$ cat src/rtl/riscv_pipeline_hazard_ctrl.sv
// Hazard control for a 5-stage RISC-V pipeline: branch/jump redirect, load-use and RAW stalls.
// Define HAZARD_FORWARD_EN to stall only on load-use hazards (forwarding datapath present).
module riscv_pipeline_hazard_ctrl #(
    parameter int FLUSH_CYCLES      = 2,
    parameter int LOAD_STALL_CYCLES = 1,
    parameter int REG_W             = 5
) (
    input  logic             clk,
    input  logic             reset_n,
    input  logic             ex_valid,
    input  logic [6:0]       ex_opcode,
    input  logic [2:0]       ex_func3,
    input  logic             ex_zero,
    input  logic             ex_lessThan,
    input  logic             ex_lessThanU,
    input  logic [REG_W-1:0] ex_rd,
    input  logic             ex_reg_write,
    input  logic [REG_W-1:0] mem_rd,
    input  logic             mem_reg_write,
    input  logic [REG_W-1:0] id_rs1,
    input  logic [REG_W-1:0] id_rs2,
    input  logic             id_use_rs1,
    input  logic             id_use_rs2,
    output logic             pcSrc,
    output logic             flush,
    output logic             stall,
    output logic [1:0]       state
);

    localparam int CNT_W = 3;
    localparam logic [6:0] OP_JAL    = 7'b1101111;
    localparam logic [6:0] OP_JALR   = 7'b1100111;
    localparam logic [6:0] OP_BRANCH = 7'b1100011;
    localparam logic [6:0] OP_LOAD   = 7'b0000011;
    localparam logic [CNT_W-1:0] FLUSH_LOAD = CNT_W'(FLUSH_CYCLES - 1);
    localparam logic [CNT_W-1:0] STALL_LOAD = CNT_W'(LOAD_STALL_CYCLES - 1);

    typedef enum logic [1:0] {
        RUN   = 2'd0,
        STALL = 2'd1,
        FLUSH = 2'd2
    } state_t;

    state_t           cur_state;
    state_t           next_state;
    logic [CNT_W-1:0] count;
    logic [CNT_W-1:0] next_count;

    logic run_valid;
    logic branch_taken;
    logic redirect;
    logic ex_match;
    logic mem_match;
    logic load_use;
    logic hazard;

    // x0 is hardwired to zero, so it never carries a dependency.
    assign ex_match  = (ex_rd != '0) &&
                       ((id_use_rs1 && (id_rs1 == ex_rd)) || (id_use_rs2 && (id_rs2 == ex_rd)));
    assign mem_match = (mem_rd != '0) &&
                       ((id_use_rs1 && (id_rs1 == mem_rd)) || (id_use_rs2 && (id_rs2 == mem_rd)));

    assign run_valid = ex_valid && (cur_state == RUN);

    always_comb begin
        branch_taken = 1'b0;
        case (ex_func3)
            3'b000:  branch_taken = ex_zero;
            3'b001:  branch_taken = !ex_zero;
            3'b100:  branch_taken = ex_lessThan;
            3'b101:  branch_taken = !ex_lessThan;
            3'b110:  branch_taken = ex_lessThanU;
            3'b111:  branch_taken = !ex_lessThanU;
            default: branch_taken = 1'b0;
        endcase
    end

    assign redirect = run_valid &&
                      ((ex_opcode == OP_JAL) || (ex_opcode == OP_JALR) ||
                       ((ex_opcode == OP_BRANCH) && branch_taken));

    assign load_use = run_valid && (ex_opcode == OP_LOAD) && ex_match;

`ifdef HAZARD_FORWARD_EN
    logic unused_raw_inputs;
    assign unused_raw_inputs = ^{mem_rd, mem_reg_write, ex_reg_write, mem_match};
    assign hazard = load_use;
`else
    // Without forwarding, any in-flight writer of a source register must drain first.
    assign hazard = load_use ||
                    (run_valid && ex_reg_write && ex_match) ||
                    ((cur_state == RUN) && mem_reg_write && mem_match);
`endif

    always_ff @(posedge clk or negedge reset_n) begin
        if (!reset_n) begin
            cur_state <= RUN;
            count     <= '0;
        end else begin
            cur_state <= next_state;
            count     <= next_count;
        end
    end

    // Redirect has priority over a stall; the counter holds remaining extra cycles.
    always_comb begin
        pcSrc      = 1'b0;
        flush      = 1'b0;
        stall      = 1'b0;
        next_state = cur_state;
        next_count = count;
        case (cur_state)
            RUN: begin
                if (redirect) begin
                    pcSrc = 1'b1;
                    flush = 1'b1;
                    if (FLUSH_CYCLES > 1) begin
                        next_state = FLUSH;
                        next_count = FLUSH_LOAD;
                    end
                end else if (hazard) begin
                    stall = 1'b1;
                    if (LOAD_STALL_CYCLES > 1) begin
                        next_state = STALL;
                        next_count = STALL_LOAD;
                    end
                end
            end
            STALL: begin
                stall = 1'b1;
                if (count <= 1) begin
                    next_state = RUN;
                    next_count = '0;
                end else begin
                    next_count = count - 1'b1;
                end
            end
            FLUSH: begin
                flush = 1'b1;
                if (count <= 1) begin
                    next_state = RUN;
                    next_count = '0;
                end else begin
                    next_count = count - 1'b1;
                end
            end
            default: begin
                next_state = RUN;
                next_count = '0;
            end
        endcase
        if (!reset_n) begin
            pcSrc = 1'b0;
            flush = 1'b0;
            stall = 1'b0;
        end
    end

    assign state = cur_state;

endmodule

$ cat config.mk
export PLATFORM = ihp-sg13g2
export DESIGN_NAME = riscv_pipeline_hazard_ctrl
export DESIGN_NICKNAME = d
export VERILOG_FILES = /design/src/rtl/riscv_pipeline_hazard_ctrl.sv
export SDC_FILE = /design/constraint.sdc
export NUM_CORES = 1
export LEC_CHECK = 0
export BUFFER_PORTS_ARGS = -buffer_cell sg13g2_buf_2
export CORE_AREA = 20 20 83 86
export DETAILED_ROUTE_END_ITERATION = 7
export DIE_AREA = 0 0 103 106
export HOLD_SLACK_MARGIN = 0.08
export RECOVER_POWER = 50
export SYNTH_ARGS = -nofsm -noshare
export SYNTH_HDL_FRONTEND = slang
export SYNTH_SLANG_ARGS = --single-unit
$ cat constraint.sdc
create_clock -name clk -period 0.85 [get_ports clk]
set_input_delay 0.085 -clock clk [delete_from_list [all_inputs] [get_ports clk]]
set_output_delay 0.085 -clock clk [all_outputs]
set_load 0.1 [all_outputs]
==> reports/results.tsv, run 1 <==
stage	metric	value	unit
critical_path	maximum net fanout on the critical path	3	
pwr	Max IR drop VDD	0.000808	V
synth	commonest cells in the synthesized netlist	xor2_1 (17), nand2_1 (7), nor2_1 (5), nor4_1 (5), xnor2_1 (5)	
sta	final hold slack	0.208	ns
critical_path	critical path's most frequent cell	buf_2	
synth	Post-Syn Area	1020	µm²
grt	aggregate global routing overflow	0	
final_layout	share of cells above drive strength 1	0.388	
synth	Synth top area share	0.243	
final_layout	NumNets Final	193	
pwr	switching power	0.000171	W
sta	final hold vios	0	
synth	Synth area leader	xor2_1	
synth	top cells by area, synth	xor2_1 (24%), dfrbpq_1 (19%), xnor2_1 (7.1%)	
critical_path	Critical Path AT	1.07	ns
route	DRC Markers	0	
critical_path	buffers and inverters on the worst path	3	
synth	Top FF cell, synth	dfrbpq_1	
critical_path	crit-path max cell delay	0.19	ns
die	Core Area	3770	µm²
route	Detailed Routing Iterations Pass 1	4	
cts	total CTS buffers	3	
placed_design	PortBufs	43	
critical_path	crit path cell chain	buf_2 > xor2_1 > nor4_1 > nand3_1 > a21o_1 > a221oi_1 > buf_2 > buf_16	
pwr	Int Power	0.000504	W
grt	vias in the first global route	825	
cts	cts hold-fix bufs	0	
sta	max-fanout violation count	0	
synth	Synth cell types	22	
sta	Setup TNS	-1.01	ns
route	Detail Route Antenna Nets	0	
grt	gr usage total	0.0453	
die	Initial Util	0.269	
pwr	Logic pwr share	0.379	
die	DIE AREA	10900	µm²
placed_design	number of placed cells counting well taps	145	
min_path	HP Class	primary input to async pin	
status	result of the run	finished, violations left	
critical_path	Crit. End Element	primary output	
route	DR vias/cell	5.01	
cts	Clk Latency, worst-skew pair	0.14	ns
route	post-detailed-route wirelength per cell	22.6	µm
die	Die W	103	µm
die	site row count	16	
critical_path	Critical Path RT	0.76	ns
final_layout	diodes inserted	0	
synth	Yosys reg bits	4	
synth	post-synth net total	118	
placed_design	gp weighted congestion	0.586	
critical_path	crit path kind	primary input to primary output	
pwr	Leak	134	nW
critical_path	Slowest-stage cell, CP	nor4_1	
status	failing checks	negative setup slack	
final_layout	FILL cells	228	
synth	most frequent cell after synthesis	xor2_1	
cts	CTS sink count	4	
route	1st-iter DRT viols	39	
sta	Setup Skew	0.00364	ns
cts	clk buf depth	2	
final_layout	register area	198	µm²
sta	Min Clock Period, post-route	1.16	ns
pwr	clock share of power	0.198	
final_layout	Non-Filler Instances	152	
cts	CTS clock-pin slew for the worst setup and hold paths	0.03	ns
critical_path	CP delay by family, top	simple AND/OR/NAND/NOR gates	
route	DR vias	761	
cts	CTS H-tree lvls	1	
synth	Seq/Total Area, Yosys	0.193	
synth	Yosys Warn Count	1	
pwr	Net Sw Frac	0.254	
die	die span in y	106	µm
grt	largest net degree at the start of global routing	6	
sta	Peak Freq	862	MHz
sta	worst setup margin	-0.310	ns
sta	post-route clock period utilization	1.36	
synth	Mean Syn Cell Area	13.0	µm²
die	Tapcells	0	
sta	fin. max-slew vios	0	
placed_design	post-DP HPWL	3060	µm
pwr	Power Density	358	nW/µm²
pwr	sequential power share	0.423	
grt	initial antenna violation count	0	
cts	CTS Root Cell	buf_2	
sta	RSZ-0062 raised after global routing	yes	
final_layout	multi-input logic area	809	µm²
final_layout	Layout area overhead	85.7	%
sta	endpoints failing setup	7	
cts	CTS tree	built	
sta	Slew HR	0.931	
sta	worst-margin pin slew	0.172	ns
flow_run	max_cap viols	0	
critical_path	crit path launch type	primary input	
route	final WL	3430	µm
die	I/O pins	45	
synth	Mapped Cells	78	
grt	global-route wire length before repair	5360	µm
## layout make-up
type,count,share of cell area
Sequential cell,4,0.105
Inverter,4,0.0125
Timing Repair Buffer,71,0.432
Multi-Input combinational cell,68,0.429
Tie cell,1,0.00385
Clock buffer,4,0.0183
## power groups by stage
stage               registers, W  logic (W)  clock network [W]
floorplan               0.000287   0.000105                  0
global placement        0.000289   0.000223                  0
detailed placement      0.000289   0.000230                  0
CTS                     0.000286   0.000247           0.000134
global route            0.000289   0.000277           0.000144
finish                  0.000286   0.000256           0.000134
## layer usage
metal   wire [µm]  vias up  GRT usage  share of wire
Metal2       2160      337      0.136           0.63
Metal3       1250        6     0.0576           0.36
Metal1          -      418          -              -
Metal5          0        -          0              0
Metal4         23        0          0         0.0067
## stage by stage
stage | setup slack (ns) | power (W) | cell area (µm²) | utilization
after floorplan | -0.827 | 0.000393 | 1030 | -
after global placement | -0.320 | 0.000512 | 1710 | 0.452
after detailed placement | -0.349 | 0.000519 | 1710 | 0.452
after CTS | -0.305 | 0.000667 | 1830 | 0.484
after global routing | -0.353 | 0.000710 | 1890 | 0.500
final | -0.310 | 0.000676 | 1890 | 0.500
## worst paths after layout
kind	to	start	slack (ns)	depth (start not counted)
worst max-delay path	stall	mem_rd[4]	-0.31	8
worst min-delay path	count[1]	reset_n	0.21	1
worst max register to register	count[0]	state[1]	-0.09	8
worst min register to register	count[2]	count[2]	0.30	2
max in group asynchronous	count[2]	reset_n	0.62	1
min in group clk	count[2]	count[2]	0.30	2
## cells by family after synthesis
| family | share of synthesized area |
|---|---|
| AND/OR/NAND/NOR | 0.313 |
| XOR/XNOR | 0.314 |
| AO/OA/AOI/OAI | 0.127 |
| buffers and inverters | 0.0286 |
| flip-flops | 0.193 |
| multiplexers | 0.0179 |
| other | 0.00714 |
## registers in the layout, summed over array words and instances (netlist names)
name and flops:
state 1, count 3
## worst reg2reg max path, stage delays in order, from the launching register on
cell	delay [ns]
dfrbpq_2	0.19
nand2b_1	0.09
buf_1	0.08
nor3_2	0.06
and2_2	0.12
nand2_2	0.08
buf_2	0.10
buf_2	0.08
nand3_1	0.03
## what timing repair did
item | CTS | global route
resized for setup | 6 | 6
setup endpoints to repair | 6 | 7
setup buffers | 1 | 3
pin swaps | 9 | 6
## layout by cell type (no fill, tap or decap), types with 2 or more instances in the layout
master    instances
and2_1            2
a221oi_1          2
nor2b_1           3
buf_16            5
buf_2            41
o21ai_1           3
xor2_1           17
buf_1            26
inv_1             3
nor4_2            2
nand2_1           5
nand2b_1          2
nand3_1           4
a21oi_1           3
a21o_1            2
nor2_1            4
xnor2_1           5
nand2_2           2
buf_8             2
dfrbpq_1          3
nor4_1            5
Power figures use the tool's default switching activity.
==> inputs of run 2 (changes only) <==
--- a/config.mk
+++ b/config.mk
@@ -5,10 +5,10 @@
 export SDC_FILE = /design/constraint.sdc
 export NUM_CORES = 1
 export LEC_CHECK = 0
-export BUFFER_PORTS_ARGS = -buffer_cell sg13g2_buf_2
 export CORE_AREA = 20 20 83 86
 export DETAILED_ROUTE_END_ITERATION = 7
 export DIE_AREA = 0 0 103 106
+export DONT_BUFFER_PORTS = 1
 export HOLD_SLACK_MARGIN = 0.08
 export RECOVER_POWER = 50
 export SYNTH_ARGS = -nofsm -noshare
==> run 2 against run 1 <==
The flow still finishes with violations (negative setup slack). Setup slack better by 0.044 ns. Critical path depth decreased by 4. Sequential share of layout area grew 5.6 points. Die area is the same. Via count is 24% lower. Combinational power is 48% lower. Sequential power about the same. Cell count shrank 37%. Wire length down 14%. Clock-buffer cell count unchanged. Total power is 19% lower. Register-to-register slack better by 0.02 ns. Largest power group unchanged.
==> reports/results.tsv, run 2 (same netlist as run 1, synthesis figures left out) <==
stage	metric	value	unit	change
final_layout	diodes inserted	0		unchanged
cts	CTS clock-pin slew for the worst setup and hold paths	0.03	ns	about the same
sta	Peak Freq	897	MHz	+4.0%
sta	worst setup margin	-0.265	ns	+0.0443 ns
placed_design	PortBufs	0		-100%
sta	post-route clock period utilization	1.31		-0.0521
critical_path	worst reg-to-reg setup slack	-0.07	ns	+0.02 ns
grt	aggregate global routing overflow	0		unchanged
die	Core Area	3770	µm²	unchanged
status	failing checks	negative setup slack		
final_layout	Non-Filler Instances	96		-37%
cts	total CTS buffers	3		unchanged
final_layout	Layout area overhead	21.1	%	
route	DRC Markers	0		unchanged
final_layout	Largest register FFs	3		unchanged
placed_design	post-DP HPWL	2670	µm	-13%
flow_run	max_cap viols	0		unchanged
route	Detail Route Antenna Nets	0		unchanged
sta	fin. max-slew vios	0		unchanged
sta	worst-margin pin slew	0.236	ns	+0.0636 ns
critical_path	Slowest-stage cell, CP	or4_1		
route	final WL	2950	µm	-14%
final_layout	most common cell after layout, fill and taps aside	xor2_1		
die	I/O pins	45		unchanged
sta	Setup Skew	0.00500	ns	+0.00136 ns
die	die span in y	106	µm	unchanged
die	site row count	16		unchanged
cts	CTS tree	built		
pwr	Max IR drop VDD	0.000752	V	-7.0%
final_layout	Biggest register	count		
cts	CTS Root Cell	buf_2		
route	1st-iter DRT viols	27		-31%
cts	CTS H-tree lvls	1		unchanged
grt	initial antenna violation count	0		unchanged
pwr	Leak	162	nW	+21%
cts	clk buf depth	2		unchanged
sta	max-fanout violation count	0		unchanged
status	result of the run	finished, violations left		
placed_design	gp weighted congestion	0.592		+0.97%
grt	global-route wire length before repair	4310	µm	-20%
grt	vias in the first global route	599		-27%
critical_path	crit path kind	flop to primary output		
route	post-detailed-route wirelength per cell	30.7	µm	+36%
placed_design	number of placed cells counting well taps	87		-40%
route	DR vias	576		-24%
final_layout	NumNets Final	137		-29%
route	Detailed Routing Iterations Pass 1	4		unchanged
route	DR vias/cell	6.00		+20%
final_layout	FILL cells	264		+16%
min_path	HP Class	primary input to flop		
final_layout	commonest non-fill, non-tap cells in the layout	xor2_1 (17), buf_1 (11), nand2_1 (6)		
die	Die W	103	µm	unchanged
final_layout	register area	198	µm²	unchanged
sta	Min Clock Period, post-route	1.12	ns	-0.0443 ns
sta	final hold vios	0		unchanged
sta	Slew HR	0.906		-0.0253
cts	Clk Latency, worst-skew pair	0.13	ns	about the same
grt	largest net degree at the start of global routing	6		unchanged
pwr	Power Density	444	nW/µm²	+24%
critical_path	Critical Path AT	1.03	ns	-0.04 ns
critical_path	Crit. End Element	primary output		
final_layout	multi-input logic area	798	µm²	-1.3%
sta	endpoints failing setup	6		-1
final_layout	final core utilization	0.326		-0.174
grt	gr usage total	0.0379		-0.00742
final_layout	share of cells above drive strength 1	0.156		-0.232
critical_path	crit path cell chain	nand2b_1 > or4_1 > a221oi_1 > buf_8		
critical_path	Critical Path RT	0.76	ns	about the same
critical_path	crit-path max cell delay	0.22	ns	+0.03 ns
critical_path	maximum net fanout on the critical path	4		+1
die	Initial Util	0.269		unchanged
die	DIE AREA	10900	µm²	unchanged
critical_path	crit path launch type	flop		
die	Tapcells	0		unchanged
cts	CTS sink count	4		unchanged
sta	RSZ-0062 raised after global routing	yes		
==> run 2: per-layer routing <==
layer	up-vias	track usage	wire, µm
Metal1	306	-	-
Metal2	260	0.119	1850
Metal3	10	0.0444	1020
Metal4	0	0	74
Metal5	-	0	0
==> run 2: per-stage QoR <==
stage          power (W)  hold slack (ns)  instance area, µm²  setup WS (ns)  TNS (ns)
2_1_floorplan   0.000393            0.182                1030         -0.827     -1.62
3_3_place_gp    0.000408            0.184                1150         -0.243    -0.445
3_5_place_dp    0.000413            0.184                1150         -0.258    -0.493
4_1_cts         0.000545            0.255                1220         -0.256    -0.876
5_1_grt         0.000576            0.290                1230         -0.318     -1.30
6_report        0.000546            0.252                1230         -0.265    -0.844
==> run 2: critical path: cells and delay by family (launching register included) <==
| kind | cells | cell delay (ns) |
|---|---|---|
| flip-flops | 1 | 0.19 |
| AO/OA/AOI/OAI | 1 | 0.21 |
| AND/OR/NAND/NOR | 2 | 0.33 |
| buffers and inverters | 1 | 0.16 |
==> run 2: what timing repair did <==
action / in CTS / in global routing
pin swaps: 1 / 4
endpoints found under the setup margin: 6 / 7
endpoints found under the hold margin: 4 / 0
hold buffers: 1 / 0
setup buffers: 2 / 2
resized for setup: 1 / 0
==> run 2: where the power goes <==
| group | internal [W] | switching (W) | total (W) |
|---|---|---|---|
| combinational | 0.0000679 | 0.0000641 | 0.000132 |
| sequential | 0.000276 | 0.00000993 | 0.000286 |
| clock | 0.0000819 | 0.0000452 | 0.000127 |
==> run 2: final cells by class <==
cell class	count	share of cell area
multi-input cells	68	0.649
flip-flops and latches	4	0.161
repair buffers	15	0.137
clock buffers	4	0.0280
inverters	4	0.0192
tie cells	1	0.00590
==> run 2: path summary, 6_finish.rpt <==
path,from,to,depth (start not counted)
min in group asynchronous,reset_n,count[1],1
max reg2reg,state[1],state[1],7
min reg2reg,count[2],count[2],2
min,ex_opcode[2],count[2],4
max in group asynchronous,reset_n,count[2],1
max,state[1],stall,4
==> inputs of run 3 (changes only) <==
==> constraint.sdc (replaced) <==
create_clock -name clk -period 0.85 [get_ports clk]
set_input_delay 0.17 -clock clk [delete_from_list [all_inputs] [get_ports clk]]
set_output_delay 0.17 -clock clk [all_outputs]
set_load 0.1 [all_outputs]
==> run 3 against run 2 <==
The flow still finishes with violations (negative setup slack). Wire length rose by 1.3%. Clock power grew 4%. Clock-buffer cell count is the same. Combinational power hardly changed. Cell count down 2.1%. First-iteration DRC count is the same. Clock skew is 0.0010 ns higher. Sequential share of layout area down 0.071 points. Via count shrank 1.9%. Total power rose by 0.72%. Setup slack got worse by 0.094 ns. Critical path type is now primary input to primary output. Critical endpoint unchanged. Largest power group unchanged.
==> reports/results.tsv, run 3 (same netlist as run 1, synthesis figures left out) <==
stage	metric	value	unit	change
route	Detail Route Antenna Nets	0		unchanged
critical_path	maximum net fanout on the critical path	2		-2
critical_path	crit path kind	primary input to primary output		
grt	initial antenna violation count	0		unchanged
final_layout	diodes inserted	0		unchanged
cts	clk buf depth	2		unchanged
sta	final hold vios	0		unchanged
route	wl on Metal2	1850	µm	-0.11%
pwr	Total Power	0.000550	W	+0.72%
cts	Clk Latency, worst-skew pair	0.14	ns	about the same
final_layout	FILL cells	265		+0.38%
critical_path	worst reg-to-reg setup slack	-0.04	ns	+0.03 ns
placed_design	gp weighted congestion	0.572		-3.2%
placed_design	post-DP HPWL	2640	µm	-0.99%
sta	Setup Skew	0.00605	ns	+0.00105 ns
route	Metal4 WL	66	µm	-11%
final_layout	Largest register FFs	3		unchanged
grt	aggregate global routing overflow	0		unchanged
final_layout	Layout area overhead	21.6	%	
placed_design	Place WS	-0.373	ns	-0.115 ns
critical_path	CP delay by family, top	simple AND/OR/NAND/NOR gates		
cts	CTS clock-pin slew for the worst setup and hold paths	0.03	ns	about the same
sta	final hold slack	0.123	ns	-0.129 ns
route	final WL	2980	µm	+1.3%
critical_path	buffers and inverters on the worst path	1		unchanged
critical_path	worst r2r path cells	6		-1
critical_path	Slowest-stage cell, CP	a221oi_1		
status	failing checks	negative setup slack		
critical_path	end of the worst register-to-register path	count[1]		
final_layout	Final Instance Area	1240	µm²	+0.44%
grt	vias in the first global route	634		+5.8%
sta	post-route clock period utilization	1.42		+0.111
placed_design	Placed Area	1140	µm²	-0.95%
cts	CTS H-tree lvls	1		unchanged
critical_path	critical path depth in cells	6		+2
final_layout	most common cell after layout, fill and taps aside	xor2_1		
die	Tapcells	0		unchanged
cts	total CTS buffers	3		unchanged
pwr	Max IR drop VDD	0.000787	V	+4.7%
critical_path	Critical Path RT	0.68	ns	-0.08 ns
critical_path	Crit. End Element	primary output		
flow_run	max_cap viols	0		unchanged
die	Initial Util	0.269		unchanged
grt	largest net degree at the start of global routing	6		unchanged
critical_path	crit path launch type	primary input		
route	1st-iter DRT viols	27		unchanged
critical_path	crit-path max cell delay	0.19	ns	-0.03 ns
grt	gr usage total	0.0391		+0.00125
sta	Slew HR	0.911		+0.00525
sta	max-fanout violation count	0		unchanged
die	site row count	16		unchanged
status	result of the run	finished, violations left		
grt	global-route wire length before repair	4430	µm	+2.7%
cts	CTS Root Cell	buf_2		
pwr	Power Density	445	nW/µm²	+0.28%
final_layout	share of cells above drive strength 1	0.191		+0.0352
sta	fin. max-slew vios	0		unchanged
sta	RSZ-0062 raised after global routing	yes		
route	post-detailed-route wirelength per cell	31.7	µm	+3.4%
route	DRC Markers	0		unchanged
final_layout	commonest non-fill, non-tap cells in the layout	xor2_1 (17), buf_1 (9), nand2_1 (6)		
route	DR vias	565		-1.9%
cts	CTS tree	built		
cts	cts hold-fix bufs	0		-1
placed_design	PortBufs	0		unchanged
pwr	Leak	162	nW	+0.35%
die	Die W	103	µm	unchanged
critical_path	worst r2r src	state[1]		
cts	CTS sink count	4		unchanged
critical_path	Critical Path AT	1.04	ns	about the same
die	DIE AREA	10900	µm²	unchanged
sta	endpoints failing setup	6		unchanged
min_path	HP Class	primary input to async pin		
sta	Min Clock Period, post-route	1.21	ns	+0.0944 ns
sta	worst setup margin	-0.360	ns	-0.0944 ns
route	DR vias/cell	6.01		+0.18%
die	die span in y	106	µm	unchanged
route	Detailed Routing Iterations Pass 1	4		unchanged
critical_path	crit path cell chain	xor2_1 > nor4_2 > a22oi_1 > or4_1 > a221oi_1 > buf_8		
placed_design	number of placed cells counting well taps	86		-1.1%
final_layout	NumNets Final	135		-1.5%
sta	worst-margin pin slew	0.222	ns	-0.0132 ns
sta	Peak Freq	827	MHz	-7.8%
final_layout	Non-Filler Instances	94		-2.1%
route	WL Metal3	1070	µm	+4.7%
die	Core Area	3770	µm²	unchanged
final_layout	Biggest register	count		
die	I/O pins	45		unchanged
-- run 3: area by class of cell --
class | instances | area, µm² | area share
Tie cell | 1 | 7.26 | 0.00587
Multi-Input combinational cell | 68 | 827 | 0.670
Inverter | 4 | 21.8 | 0.0176
Timing Repair Buffer | 13 | 147 | 0.119
Sequential cell | 4 | 198 | 0.160
Clock buffer | 4 | 34.5 | 0.0279
-- run 3: timing repair --
| action | in CTS | in global routing |
|---|---|---|
| pin swaps | 2 | 0 |
| resized for setup | 5 | 1 |
| setup endpoints to repair | 7 | 6 |
| setup buffers | 4 | 0 |
-- run 3: routing by layer --
metal / global-route usage / vias up / share of wire
Metal5: 0 / - / 0
Metal4: 0 / 0 / 0.022
Metal3: 0.0490 / 15 / 0.36
Metal2: 0.118 / 248 / 0.62
Metal1: - / 302 / -
-- run 3: where the power goes --
group          switching [W]  total [W]  internal (W)
combinational      0.0000643   0.000131     0.0000667
clock              0.0000503   0.000132     0.0000820
sequential        0.00000965   0.000286      0.000277
total               0.000124   0.000550      0.000425
-- run 3: worst max-delay path by stage --
| stage | slack [ns] | end | start |
|---|---|---|---|
| floorplan | -0.95 | stall | id_rs1[2] |
| global placement | -0.37 | stall | mem_rd[0] |
| detailed placement | -0.37 | stall | mem_rd[0] |
| CTS | -0.36 | stall | id_rs1[2] |
| global route | -0.44 | stall | id_rs1[2] |
| finish | -0.36 | stall | id_rs1[2] |
-- run 3: per-stage QoR --
step                utilization  TNS [ns]
floorplan                     -     -1.90
global placement          0.301     -1.30
detailed placement        0.301     -1.31
CTS                       0.325    -0.987
global route              0.327     -1.39
finish                    0.327    -0.971
